### src/rtl/cpu_run_ctrl.sv
// Run/step/halt controller for the SAP-1.5 core: gates the CPU clock enable,
// detects HLT, enforces an enabled-cycle watchdog and exposes debug counters.
module cpu_run_ctrl #(
   parameter int CYCLE_W    = 16,
   parameter int INSTR_W    = 16,
   parameter int MAX_CYCLES = 100
) (
   input  logic               clk,
   input  logic               reset,
   input  logic               run_i,
   input  logic               step_i,
   input  logic               stop_i,
   input  logic               clr_i,
   input  logic               halt_i,
   input  logic               instr_done_i,
   output logic               cpu_clk_en_o,
   output logic [2:0]         state_o,
   output logic [CYCLE_W-1:0] cycle_count_o,
   output logic [INSTR_W-1:0] instr_count_o,
   output logic               halted_o,
   output logic               timeout_o
);

   typedef enum logic [2:0] {
      ST_IDLE    = 3'd0,
      ST_RUN     = 3'd1,
      ST_STEP    = 3'd2,
      ST_HALTED  = 3'd3,
      ST_TIMEOUT = 3'd4
   } state_t;

   localparam bit                 WD_EN   = (MAX_CYCLES != 0);
   localparam logic [CYCLE_W-1:0] WD_LAST = WD_EN ? CYCLE_W'(MAX_CYCLES - 1) : '0;
   localparam logic [CYCLE_W-1:0] CYC_SAT = '1;
   localparam logic [INSTR_W-1:0] INS_SAT = '1;

   state_t             state_q, state_d;
   logic [CYCLE_W-1:0] cycle_q, cycle_d;
   logic [INSTR_W-1:0] instr_q, instr_d;
   logic               en;
   logic               wdog;

   assign en   = (state_q == ST_RUN) || (state_q == ST_STEP);
   // Fires on the last budgeted enabled cycle, so that cycle still executes.
   assign wdog = WD_EN && en && (cycle_q == WD_LAST);

   always_comb begin
      state_d = state_q;
      if (clr_i) begin
         state_d = ST_IDLE;
      end else begin
         unique case (state_q)
            ST_IDLE: begin
               if (run_i)       state_d = ST_RUN;
               else if (step_i) state_d = ST_STEP;
            end
            ST_RUN: begin
               if (halt_i)      state_d = ST_HALTED;
               else if (wdog)   state_d = ST_TIMEOUT;
               else if (stop_i) state_d = ST_IDLE;
            end
            ST_STEP: begin
               if (halt_i)            state_d = ST_HALTED;
               else if (wdog)         state_d = ST_TIMEOUT;
               else if (instr_done_i) state_d = ST_IDLE;
               else if (stop_i)       state_d = ST_IDLE;
            end
            ST_HALTED:  state_d = ST_HALTED;
            ST_TIMEOUT: state_d = ST_TIMEOUT;
            default:    state_d = ST_IDLE;
         endcase
      end
   end

   always_comb begin
      cycle_d = cycle_q;
      instr_d = instr_q;
      if (clr_i) begin
         cycle_d = '0;
         instr_d = '0;
      end else if (en) begin
         if (cycle_q != CYC_SAT)                instr_d = instr_q;
         if (cycle_q != CYC_SAT)                cycle_d = cycle_q + 1'b1;
         if (instr_done_i && instr_q != INS_SAT) instr_d = instr_q + 1'b1;
      end
   end

   always_ff @(posedge clk or negedge reset) begin
      if (!reset) begin
         state_q <= ST_IDLE;
         cycle_q <= '0;
         instr_q <= '0;
      end else begin
         state_q <= state_d;
         cycle_q <= cycle_d;
         instr_q <= instr_d;
      end
   end

   assign cpu_clk_en_o  = en;
   assign state_o       = state_q;
   assign cycle_count_o = cycle_q;
   assign instr_count_o = instr_q;
   assign halted_o      = (state_q == ST_HALTED);
   assign timeout_o     = (state_q == ST_TIMEOUT);

endmodule
### config.mk
export PLATFORM = ihp-sg13g2
export DESIGN_NAME = cpu_run_ctrl
export DESIGN_NICKNAME = d
export VERILOG_FILES = /design/src/rtl/cpu_run_ctrl.sv
export SDC_FILE = /design/constraint.sdc
export NUM_CORES = 1
export LEC_CHECK = 0
export BUFFER_PORTS_ARGS = -buffer_cell sg13g2_buf_2
export CORE_AREA = 17 17 95 98
export CTS_CLUSTER_DIAMETER = 80
export DETAILED_ROUTE_END_ITERATION = 8
export DIE_AREA = 0 0 112 115
export PLACE_DENSITY = 0.94
export SYNTH_ARGS = -nofsm -noshare
export SYNTH_HDL_FRONTEND = slang
export SYNTH_SLANG_ARGS = --single-unit
### constraint.sdc
create_clock -name clk -period 1.9 [get_ports clk]
set_input_delay 0 -clock clk [delete_from_list [all_inputs] [get_ports clk]]
set_output_delay 0 -clock clk [all_outputs]
set_load 0.005 [all_outputs]
==> results.tsv, run 1 <==
stage	metric	value	unit
sta	fanout_violations	0	
setup_path	cp.arrival	1540	ps
setup_path	cpPeakStageDelay	360	ps
sta	slew_headroom	0.8385	
clock_network	cts_tree	built	
logic_synthesis	yosysWarnings	1	
clock_network	cts_made_buffers	9	
logic_synthesis	yosysSeqAreaShare	0.4955	
power	internal_power	1236	uW
drt	vias	1764	
setup_path	slowest_stage	nand4_1	
clock_network	root_buffer	buf_4	
floorplanning	die_h	115	um
logic_synthesis	netlist_top_cells_count	35 x dfrbpq_1, 28 x nor2_1, 21 x nor3_1	
logic_synthesis	synth_top_area_share	0.4955	
clock_network	cts_sinks	35	
global_routing	antenna_found_initial	0	
sta	fmax	693.4	MHz
drt	wl	6773	um
cells_and_area	nets	286	
clock_network	postCtsResizedCells	0	
setup_path	critPathLaunchType	register	
setup_path	cp_cell_sequence	xor2_1 > nand4_1 > nor3_2 > and4_1 > nor3_1	
setup_path	endpoint_kind	register	
drt	drc	0	
power	p_clk_frac	0.238	
setup_path	critPathTopFamily	simple AND/OR/NAND/NOR gates	
place	hpwl	5280	um
sta	tightestPinTransition	404.9	ps
logic_synthesis	ys_types	28	
logic_synthesis	yosysTopAreaCell	dfrbpq_1	
drt	drtIter0Drc	104	
drt	first_pass_iters	4	
power	ir_drop	2.383	mV
floorplanning	die_w	112	um
job	drv_cap	0	
power	p_per_area	362.6	nW/um^2
worst_hold_path	whs_path_depth	3	
global_routing	track_usage	0.07837	
sta	hold_viol_final	0	
floorplanning	tap_cells	0	
drt	routedWlPerCell	24.10	um
setup_path	rrSetupSlack	460	ps
setup_path	crit_fanout	8	
logic_synthesis	syn_area_per_cell	16.09	um^2
clock_network	clockBufferDepth	2	
clock_network	htree_levels	3	
floorplanning	coreArea	5842	um^2
clock_network	path_clk_slew	40	ps
drt	ant_nets	0	
logic_synthesis	synth_cells	215	
global_routing	grt_pass1_vias	1755	
setup_path	crit_buf_inv	0	
logic_synthesis	yosys-top-cells-area	dfrbpq_1 50%, nor2_1 5.9%, nor3_1 5.5%	
sta	totalNegativeSetupSlack	0	ps
floorplanning	start_util	0.5922	
floorplanning	fp-row-count	20	
power	seqPwrFrac	0.697	
cells_and_area	diodes	0	
drt	wl_metal4	215	um
run_status	status	completed	
global_routing	grt_pass1_wl	11020	um
power	leakage	0.1305	uW
drt	dr_wl_metal3	3027	um
power	p_sw_frac	0.1659	
clock_network	clk_latency	220	ps
global_routing	grt_max_degree	9	
sta	period_share	0.7590	
power	combPwrFrac	0.065	
logic_synthesis	syn_area	3460	um^2
setup_path	critical_path_depth	5	
sta	rsz0062_at_grt	no	
power	p_sw	245.8	uW
floorplanning	num_io_pins	46	
global_routing	grt_overflow	0	
sta	drv_slew	0	
floorplanning	dieArea	12880	um^2
setup_path	cp_data_required_time	2000	ps
power	finalPower	1482	uW
drt	wl_metal2	3494	um
sta	finalClockSkew	3.492	ps
cells_and_area	areaGrowthSynthToFinish	18.14	%
logic_synthesis	ys.flop_type	dfrbpq_1	
sta	finalCriticalPeriod	1442	ps
sta	setup_viol	0	
cells_and_area	final_layout_size_suffix_gt1_frac	0.2064	
setup_path	crit_type	reg -> reg	
logic_synthesis	yosysMostFrequentCell	dfrbpq_1	
logic_synthesis	synth_nets	223	
worst_hold_path	hold_path.class	in -> reg	
place	gp_congestion	0.5300	
place	portBuffers	45	
logic_synthesis	synth_seq_cells	35	
drt	viasPerCell	6.278	
cells_and_area	fin_util	0.6997	
setup_path	reg2reg_depth	5	
[final cells by class]
type | instances | area [um^2]
Fill cell | 273 | 1755
Sequential cell | 35 | 1715
Multi-Input combinational cell | 165 | 1647
Timing Repair Buffer | 57 | 513.5
Clock buffer | 9 | 130.6
Inverter | 10 | 54.43
Clock inverter | 5 | 27.22
[per-stage QoR]
step | worst slack, ps | instances | area [um^2] | hold WS, ps
2_1_floorplan | 657.1 | 215 | 3460 | 97.01
3_3_place_gp | 535.8 | 265 | 3897 | 219.9
3_5_place_dp | 496.7 | 265 | 3897 | 229.8
4_1_cts | 486.1 | 280 | 4072 | 16.70
5_1_grt | 329.3 | 281 | 4088 | 21.88
6_report | 457.9 | 281 | 4088 | 32.24
[cell families (layout without fill, tap and decap cells)]
kind of cell    count (synthesis)  count (layout)  synth area share
mux                             3               3           0.01573
flops                          35              35            0.4955
buf+inv                        15              81           0.02832
simple gates                  118             118            0.3214
xor+xnor                       14              14           0.05873
compound gates                 30              30           0.08023
[repair_timing]
item / CTS / global route
hold buffers: 1 / 1
setup buffers: 0 / 0
endpoints found under the hold margin: 2 / 1
setup endpoints to repair: 0 / 0
[worst paths after layout]
path,from,to
max in group asynchronous,reset,instr_count_o[0]
worst min register to register,instr_count_o[3],instr_count_o[3]
worst min-delay path,halt_i,state_o[0]
worst max register to register,state_o[1],instr_count_o[14]
worst max-delay path,state_o[1],instr_count_o[14]
min in group asynchronous,reset,cycle_count_o[10]
[state kept, by name, indices dropped and copies added (netlist names)]
| signal | cells |
|---|---|
| state_o | 3 |
| instr_count_o | 16 |
| cycle_count_o | 16 |
[layer usage]
| metal | global-route usage | part of all wire |
|---|---|---|
| Metal2 | 0.1992 | 0.52 |
| Metal3 | 0.1238 | 0.45 |
| Metal4 | 0.0007707 | 0.032 |
| Metal5 | 0 | 0.0053 |
[power by group through the flow]
| stage | Sequential (uW) | Combinational [uW] | Clock, uW |
|---|---|---|---|
| 2_1_floorplan | 1040 | 46.2 | 0 |
| 4_1_cts | 1030 | 95.2 | 364 |
| 3_3_place_gp | 1040 | 90.9 | 0 |
| 3_5_place_dp | 1050 | 93.7 | 0 |
| 6_report | 1030 | 96.1 | 352 |
| 5_1_grt | 1030 | 107 | 400 |
[worst min-delay path: stages]
cell and delay, ps:
buf_2 80, nor2_1 80, a21oi_1 60
[layout by cell type, fill, tap and decap left out, drive strengths merged]
| master | count |
|---|---|
| nand2 | 14 |
| or2 | 1 |
| nand3b | 1 |
| buf | 64 |
| dlygate4sd3 | 2 |
| or3 | 2 |
| and3 | 8 |
| nand2b | 2 |
| or4 | 1 |
| nand4 | 5 |
| nor2b | 5 |
| a221oi | 1 |
| nor2 | 28 |
| inv | 15 |
| nor4 | 8 |
| a21oi | 19 |
| and4 | 6 |
| and2 | 3 |
| xnor2 | 12 |
| xor2 | 2 |
| nand3 | 11 |
| o21ai | 10 |
| nor3 | 23 |
| dfrbpq | 35 |
| mux2 | 3 |
No activity file was read; power rests on OpenSTA's default activity.
==> inputs of run 2 (changes only) <==
==> config.mk (replaced) <==
export PLATFORM = ihp-sg13g2
export DESIGN_NAME = cpu_run_ctrl
export DESIGN_NICKNAME = d
export VERILOG_FILES = /design/src/rtl/cpu_run_ctrl.sv
export SDC_FILE = /design/constraint.sdc
export NUM_CORES = 1
export LEC_CHECK = 0
export ABC_AREA = 1
export BUFFER_PORTS_ARGS = -buffer_cell sg13g2_buf_2
export CORE_AREA = 17 17 106 109
export CTS_CLUSTER_DIAMETER = 80
export DETAILED_ROUTE_END_ITERATION = 8
export DIE_AREA = 0 0 123 126
export PLACE_DENSITY = 0.84
export SYNTH_ARGS = -nofsm -noshare
export SYNTH_HDL_FRONTEND = slang
export SYNTH_SLANG_ARGS = --single-unit
==> constraint.sdc (replaced) <==
create_clock -name clk -period 1.31 [get_ports clk]
set_input_delay 0 -clock clk [delete_from_list [all_inputs] [get_ports clk]]
set_output_delay 0 -clock clk [all_outputs]
set_load 0.005 [all_outputs]
==> results.tsv, run 2 <==
stage	metric	value	unit	change
run_status	status	finished with violations		
run_status	violations	negative setup slack		
power	p_sw_frac	0.1979		+0.03209
drt	drc	0		unchanged
drt	wl	9408	um	+39%
cells_and_area	fill_cells	378		+38%
logic_synthesis	synth_top_area_share	0.4522		-0.04339
global_routing	grt_overflow	0		unchanged
worst_hold_path	hold_path.class	in -> reg		
clock_network	root_buffer	buf_4		
clock_network	clk_latency	230	ps	about the same
logic_synthesis	synth_seq_cells	35		unchanged
floorplanning	fp-row-count	23		+15%
power	internal_power	1945	uW	+57%
cells_and_area	final_layout_size_suffix_gt1_frac	0.2626		+0.05615
logic_synthesis	syn_area	3792	um^2	+9.6%
place	postPlaceCellArea	4576	um^2	+17%
drt	first_pass_iters	4		unchanged
logic_synthesis	yosys-top-cells-area	dfrbpq_1 45%, nand2_1 10%, nand3_1 7.9%		
cells_and_area	areaGrowthSynthToFinish	40.14	%	
logic_synthesis	ys_types	21		-25%
cells_and_area	diodes	0		unchanged
cells_and_area	nets	441		+54%
logic_synthesis	syn_area_per_cell	13.74	um^2	-15%
floorplanning	die_h	126	um	+9.6%
place	portBuffers	45		unchanged
setup_path	cp_data_required_time	1420	ps	-580 ps
sta	finalClockSkew	3.678	ps	+0.1852 ps
power	p_clk_frac	0.224		-0.014
sta	period_share	1.271		+0.5122
floorplanning	num_io_pins	46		unchanged
sta	setup_slack	-355.2	ps	-813.2 ps
power	finalPower	2426	uW	+64%
power	ir_drop	4.008	mV	+68%
power	seqPwrFrac	0.622		-0.075
logic_synthesis	synth_cells	276		+28%
floorplanning	coreArea	7679	um^2	+31%
clock_network	cts_sinks	35		unchanged
clock_network	path_clk_slew	40	ps	about the same
drt	ant_nets	0		unchanged
worst_hold_path	whs_path_depth	4		+1
clock_network	clockBufferDepth	2		unchanged
logic_synthesis	yosysSeqAreaShare	0.4522		-0.04339
logic_synthesis	yosysTopAreaCell	dfrbpq_1		
worst_hold_path	hold_path.startpoint	halt_i		
floorplanning	dieArea	15500	um^2	+20%
job	drv_cap	0		unchanged
power	p_sw	480.1	uW	+95%
floorplanning	tap_cells	0		unchanged
cells_and_area	final_common_cell	buf_1		
drt	routedWlPerCell	21.48	um	-11%
sta	drv_slew	0		unchanged
global_routing	grt_pass1_vias	2247		+28%
place	gp_congestion	0.4980		-6.0%
place	hpwl	6258	um	+19%
setup_path	crit_fanout	2		-6
floorplanning	start_util	0.4939		-0.09838
clock_network	cts_made_buffers	9		unchanged
global_routing	antenna_found_initial	0		unchanged
drt	vias	2430		+38%
logic_synthesis	yosysMostFrequentCell	nand2_1		
power	combPwrFrac	0.153		+0.088
sta	fanout_violations	0		unchanged
logic_synthesis	synth_nets	284		+27%
global_routing	grt_max_degree	9		unchanged
setup_path	endpoint_kind	register		
setup_path	critPathLaunchType	register		
clock_network	cts_tree	built		
cells_and_area	mostFrequentLayoutCells	96 x buf_1, 51 x buf_2, 44 x nand2_1, 33 x nand3_1, 32 x inv_1		
drt	viasPerCell	5.548		-12%
floorplanning	die_w	123	um	+9.8%
power	p_per_area	456.4	nW/um^2	+26%
global_routing	grt_pass1_wl	14120	um	+28%
logic_synthesis	netlist_top_cells_count	54 x nand2_1, 35 x dfrbpq_1, 33 x nand3_1, 33 x nor2_1, 31 x inv_1		
global_routing	track_usage	0.08108		+0.002714
setup_path	r2r_end	instr_count_o[1]		
sta	totalNegativeSetupSlack	-7067	ps	-7067 ps
setup_path	crit_type	reg -> reg		
worst_hold_path	holdPathEnd	state_o[2]		
sta	hold_viol_final	0		unchanged
setup_path	cp.arrival	1770	ps	+230 ps
sta	slew_headroom	0.9063		+0.06778
logic_synthesis	ys.flop_type	dfrbpq_1		
sta	rsz0062_at_grt	yes		
sta	setup_viol	32		+32
setup_path	r2r-start	instr_count_o[1]		
sta	finalCriticalPeriod	1665	ps	+223.2 ps
sta	fmax	600.5	MHz	-13%
clock_network	htree_levels	3		unchanged
drt	drtIter0Drc	236		+130%
cells_and_area	final_cell_area	5314	um^2	+30%
setup_path	reg2reg_depth	21		+16
power	leakage	0.1778	uW	+36%
logic_synthesis	yosysWarnings	1		unchanged
setup_path	rrSetupSlack	-360	ps	-810 ps
sta	tightestPinTransition	234.9	ps	-170.0 ps
==> run 2: logic make-up (layout without fill, tap and decap cells) <==
| family | Yosys count | after routing | synth area share |
|---|---|---|---|
| and+or+nand+nor | 175 | 175 | 0.3990 |
| buffers and inverters | 42 | 204 | 0.07990 |
| AOI/OAI and AO/OA | 19 | 19 | 0.04976 |
| DFF | 35 | 35 | 0.4522 |
| xor gates and xnor gates | 5 | 5 | 0.01914 |
==> run 2: how the worst max path moves through the flow <==
stage	from	to	slack (ps)	cells past startpoint
global placement	instr_count_o[1]	instr_count_o[1]	-150	16
CTS	instr_count_o[1]	instr_count_o[0]	-170	15
detailed placement	instr_count_o[1]	instr_count_o[14]	-200	14
global route	instr_count_o[1]	instr_count_o[1]	-480	21
finish	instr_count_o[1]	instr_count_o[1]	-360	21
floorplan	cycle_count_o[0]	cycle_count_o[3]	-250	11
==> run 2: critical path: stages, from the launching register on <==
cell	delay [ps]
dfrbpq_2	190
nand2_2	50
buf_1	70
buf_1	60
buf_1	70
buf_1	80
buf_1	70
buf_1	70
buf_1	70
buf_1	70
buf_1	60
buf_1	60
buf_1	60
buf_1	60
buf_1	60
buf_1	60
buf_1	60
buf_1	60
buf_1	70
nor2b_2	110
nand2_1	70
nand2_1	40
==> run 2: repair_timing <==
item / 4_1_cts / 5_1_grt
setup buffers: 33 / 17
gates resized for setup: 12 / 22
endpoints found under the setup margin: 32 / 36
hold buffers: 2 / 1
pin swaps: 9 / 11
hold endpoints to repair: 2 / 1
==> run 2: routing by layer <==
metal   vias to the layer above  GRT usage  routed length [um]
Metal3                       92     0.1195                3707
Metal2                     1081     0.2174                5119
Metal1                     1257          -                   -
Metal4                        0   0.001539                 581
Metal5                        -          0                   0
==> run 2: area by class of cell <==
| type | instances | area [um^2] | area share |
|---|---|---|---|
| clock inverters | 5 | 27.22 | 0.005121 |
| multi-input cells | 199 | 1862 | 0.3503 |
| repair buffers | 157 | 1379 | 0.2595 |
| inverters | 31 | 176.0 | 0.03312 |
| clock buffers | 11 | 145.2 | 0.02731 |
| flip-flops and latches | 35 | 1725 | 0.3247 |
==> run 2: power by group through the flow <==
stage / Clock, uW / Combinational [uW] / Sequential, uW
detailed placement: 0 / 292 / 1530
floorplan: 0 / 150 / 1530
global route: 605 / 407 / 1510
finish: 544 / 372 / 1510
CTS: 557 / 323 / 1510
global placement: 0 / 285 / 1520
==> run 2: stage by stage <==
step / worst slack (ps) / instances / util / hold WS [ps]
after floorplan: -251.4 / 276 / - / 97.01
after global placement: -145.2 / 370 / 0.5959 / 185.2
after detailed placement: -204.2 / 370 / 0.5959 / 189.1
after CTS: -174.9 / 421 / 0.6609 / 1.654
after global routing: -484.9 / 438 / 0.6921 / 5.315
final: -355.2 / 438 / 0.6921 / 10.97
==> inputs of run 3 (changes only) <==
--- a/config.mk
+++ b/config.mk
@@ -12,6 +12,7 @@
 export DETAILED_ROUTE_END_ITERATION = 8
 export DIE_AREA = 0 0 123 126
 export PLACE_DENSITY = 0.84
+export SETUP_SLACK_MARGIN = 0.02
 export SYNTH_ARGS = -nofsm -noshare
 export SYNTH_HDL_FRONTEND = slang
 export SYNTH_SLANG_ARGS = --single-unit
==> results.tsv, run 3 (synthesis gave the netlist of run 2 again) <==
stage	metric	value	unit	change
power	ir_drop	4.011	mV	about the same
sta	drv_slew	0		unchanged
sta	slew_headroom	0.9057		about the same
drt	ant_nets	0		unchanged
cells_and_area	final_common_cell	buf_1		
clock_network	cts_made_buffers	9		unchanged
sta	hold_viol_final	0		unchanged
clock_network	clk_latency	230	ps	about the same
floorplanning	coreArea	7679	um^2	unchanged
cells_and_area	mostFrequentLayoutCells	96 x buf_1, 51 x buf_2, 44 x nand2_1, 33 x nand3_1, 32 x inv_1		
setup_path	endpoint_kind	register		
sta	period_share	1.283		+0.01182
place	portBuffers	45		unchanged
job	drv_cap	0		unchanged
floorplanning	fp-row-count	23		unchanged
sta	fanout_violations	0		unchanged
sta	tightestPinTransition	236.3	ps	+1.453 ps
power	p_per_area	456.7	nW/um^2	about the same
place	hpwl	6258	um	unchanged
global_routing	grt_pass1_wl	14120	um	unchanged
drt	vias	2427		-0.12%
power	leakage	0.1774	uW	-0.22%
run_status	status	finished with violations		
floorplanning	tap_cells	0		unchanged
setup_path	critPathLaunchType	register		
clock_network	htree_levels	3		unchanged
setup_path	cp_data_required_time	1420	ps	about the same
clock_network	path_clk_slew	40	ps	about the same
cells_and_area	areaGrowthSynthToFinish	40.14	%	unchanged
cells_and_area	fin_util	0.6921		unchanged
sta	fmax	595.0	MHz	-0.92%
drt	first_pass_iters	4		unchanged
power	finalPower	2427	uW	about the same
floorplanning	die_h	126	um	unchanged
setup_path	cp.arrival	1790	ps	+20 ps
floorplanning	num_io_pins	46		unchanged
clock_network	cts_tree	built		
floorplanning	die_w	123	um	unchanged
run_status	violations	negative setup slack		
sta	finalClockSkew	4.175	ps	+0.4972 ps
cells_and_area	nets	441		unchanged
drt	drtIter0Drc	238		+0.85%
sta	hold_ws	10.06	ps	-0.9092 ps
sta	finalCriticalPeriod	1681	ps	+15.48 ps
place	dp.cells	370		unchanged
place	gp_congestion	0.4980		unchanged
clock_network	root_buffer	buf_4		
cells_and_area	final_cells	438		unchanged
drt	routedWlPerCell	21.51	um	+0.16%
drt	wl	9423	um	+0.16%
global_routing	grt_overflow	0		unchanged
floorplanning	dieArea	15500	um^2	unchanged
global_routing	grt_max_degree	9		unchanged
clock_network	cts_sinks	35		unchanged
floorplanning	start_util	0.4939		unchanged
cells_and_area	fill_cells	380		+0.53%
cells_and_area	diodes	0		unchanged
global_routing	antenna_found_initial	0		unchanged
global_routing	track_usage	0.08115		about the same
clock_network	clockBufferDepth	2		unchanged
cells_and_area	final_layout_size_suffix_gt1_frac	0.2626		unchanged
sta	setup_slack	-370.7	ps	-15.48 ps
sta	rsz0062_at_grt	yes		
setup_path	crit_fanout	2		unchanged
drt	drc	0		unchanged
global_routing	grt_pass1_vias	2245		-0.089%
drt	viasPerCell	5.541		-0.12%
setup_path	crit_type	reg -> reg		
worst_hold_path	hold_path.class	in -> reg		
sta	setup_viol	32		unchanged
-- run 3: cell type report --
class                   instances  area (um^2)  share of cell area
flip-flops and latches         35         1725              0.3247
clock inverters                 5        27.22            0.005121
repair buffers                157         1379              0.2595
multi-input cells             199         1862              0.3503
clock buffers                  11        145.2             0.02731
inverters                      31        176.0             0.03312
-- run 3: path summary, 6_finish.rpt --
check	from	to	depth (start not counted)	slack (ps)
worst min-delay path	halt_i	state_o[2]	4	10
min in group asynchronous	reset	instr_count_o[5]	2	380
max in group asynchronous	reset	cycle_count_o[0]	3	630
worst max register to register	instr_count_o[1]	instr_count_o[1]	21	-370
worst min register to register	instr_count_o[15]	instr_count_o[15]	2	330
worst max-delay path	instr_count_o[1]	instr_count_o[1]	21	-370
-- run 3: worst max-delay path, stage by stage (launching register included) --
cell and delay (ps):
dfrbpq_2 190, nand2_2 50, buf_1 70, buf_1 60
buf_1 80, buf_1 80, buf_1 70, buf_1 70
buf_1 70, buf_1 70, buf_1 60, buf_1 60
buf_1 60, buf_1 60, buf_1 60, buf_1 60
buf_1 60, buf_1 60, buf_1 70, nor2b_2 110
nand2_1 60, nand2_1 40
-- run 3: layer usage --
metal / up-vias / global-route usage / routed length [um]
Metal5: - / 0 / 32
Metal4: 2 / 0.001539 / 541
Metal3: 93 / 0.1193 / 3702
Metal2: 1073 / 0.2180 / 5146
Metal1: 1259 / - / -
-- run 3: report_power, final --
group          switching (uW)  internal, uW  total (uW)
Clock                     265           280         545
Sequential               15.9          1490        1510
Combinational             201           172         373
-- run 3: what timing repair did --
item                                   4_1_cts  5_1_grt
setup buffers                               33       17
setup endpoints to repair                   33       36
hold buffers                                 2        1
gates cloned                                 0        0
resized for setup                           13       21
pin swaps                                   10       11
endpoints found under the hold margin        2        1
-- run 3: per-stage QoR --
| stage | setup WS (ps) | TNS (ps) | cell area [um^2] |
|---|---|---|---|
| 2_1_floorplan | -251.4 | -6829 | 3808 |
| 3_3_place_gp | -145.2 | -2467 | 4576 |
| 3_5_place_dp | -204.2 | -4706 | 4576 |
| 4_1_cts | -174.9 | -4381 | 5086 |
| 5_1_grt | -484.9 | -11400 | 5314 |
| 6_report | -370.7 | -7104 | 5314 |
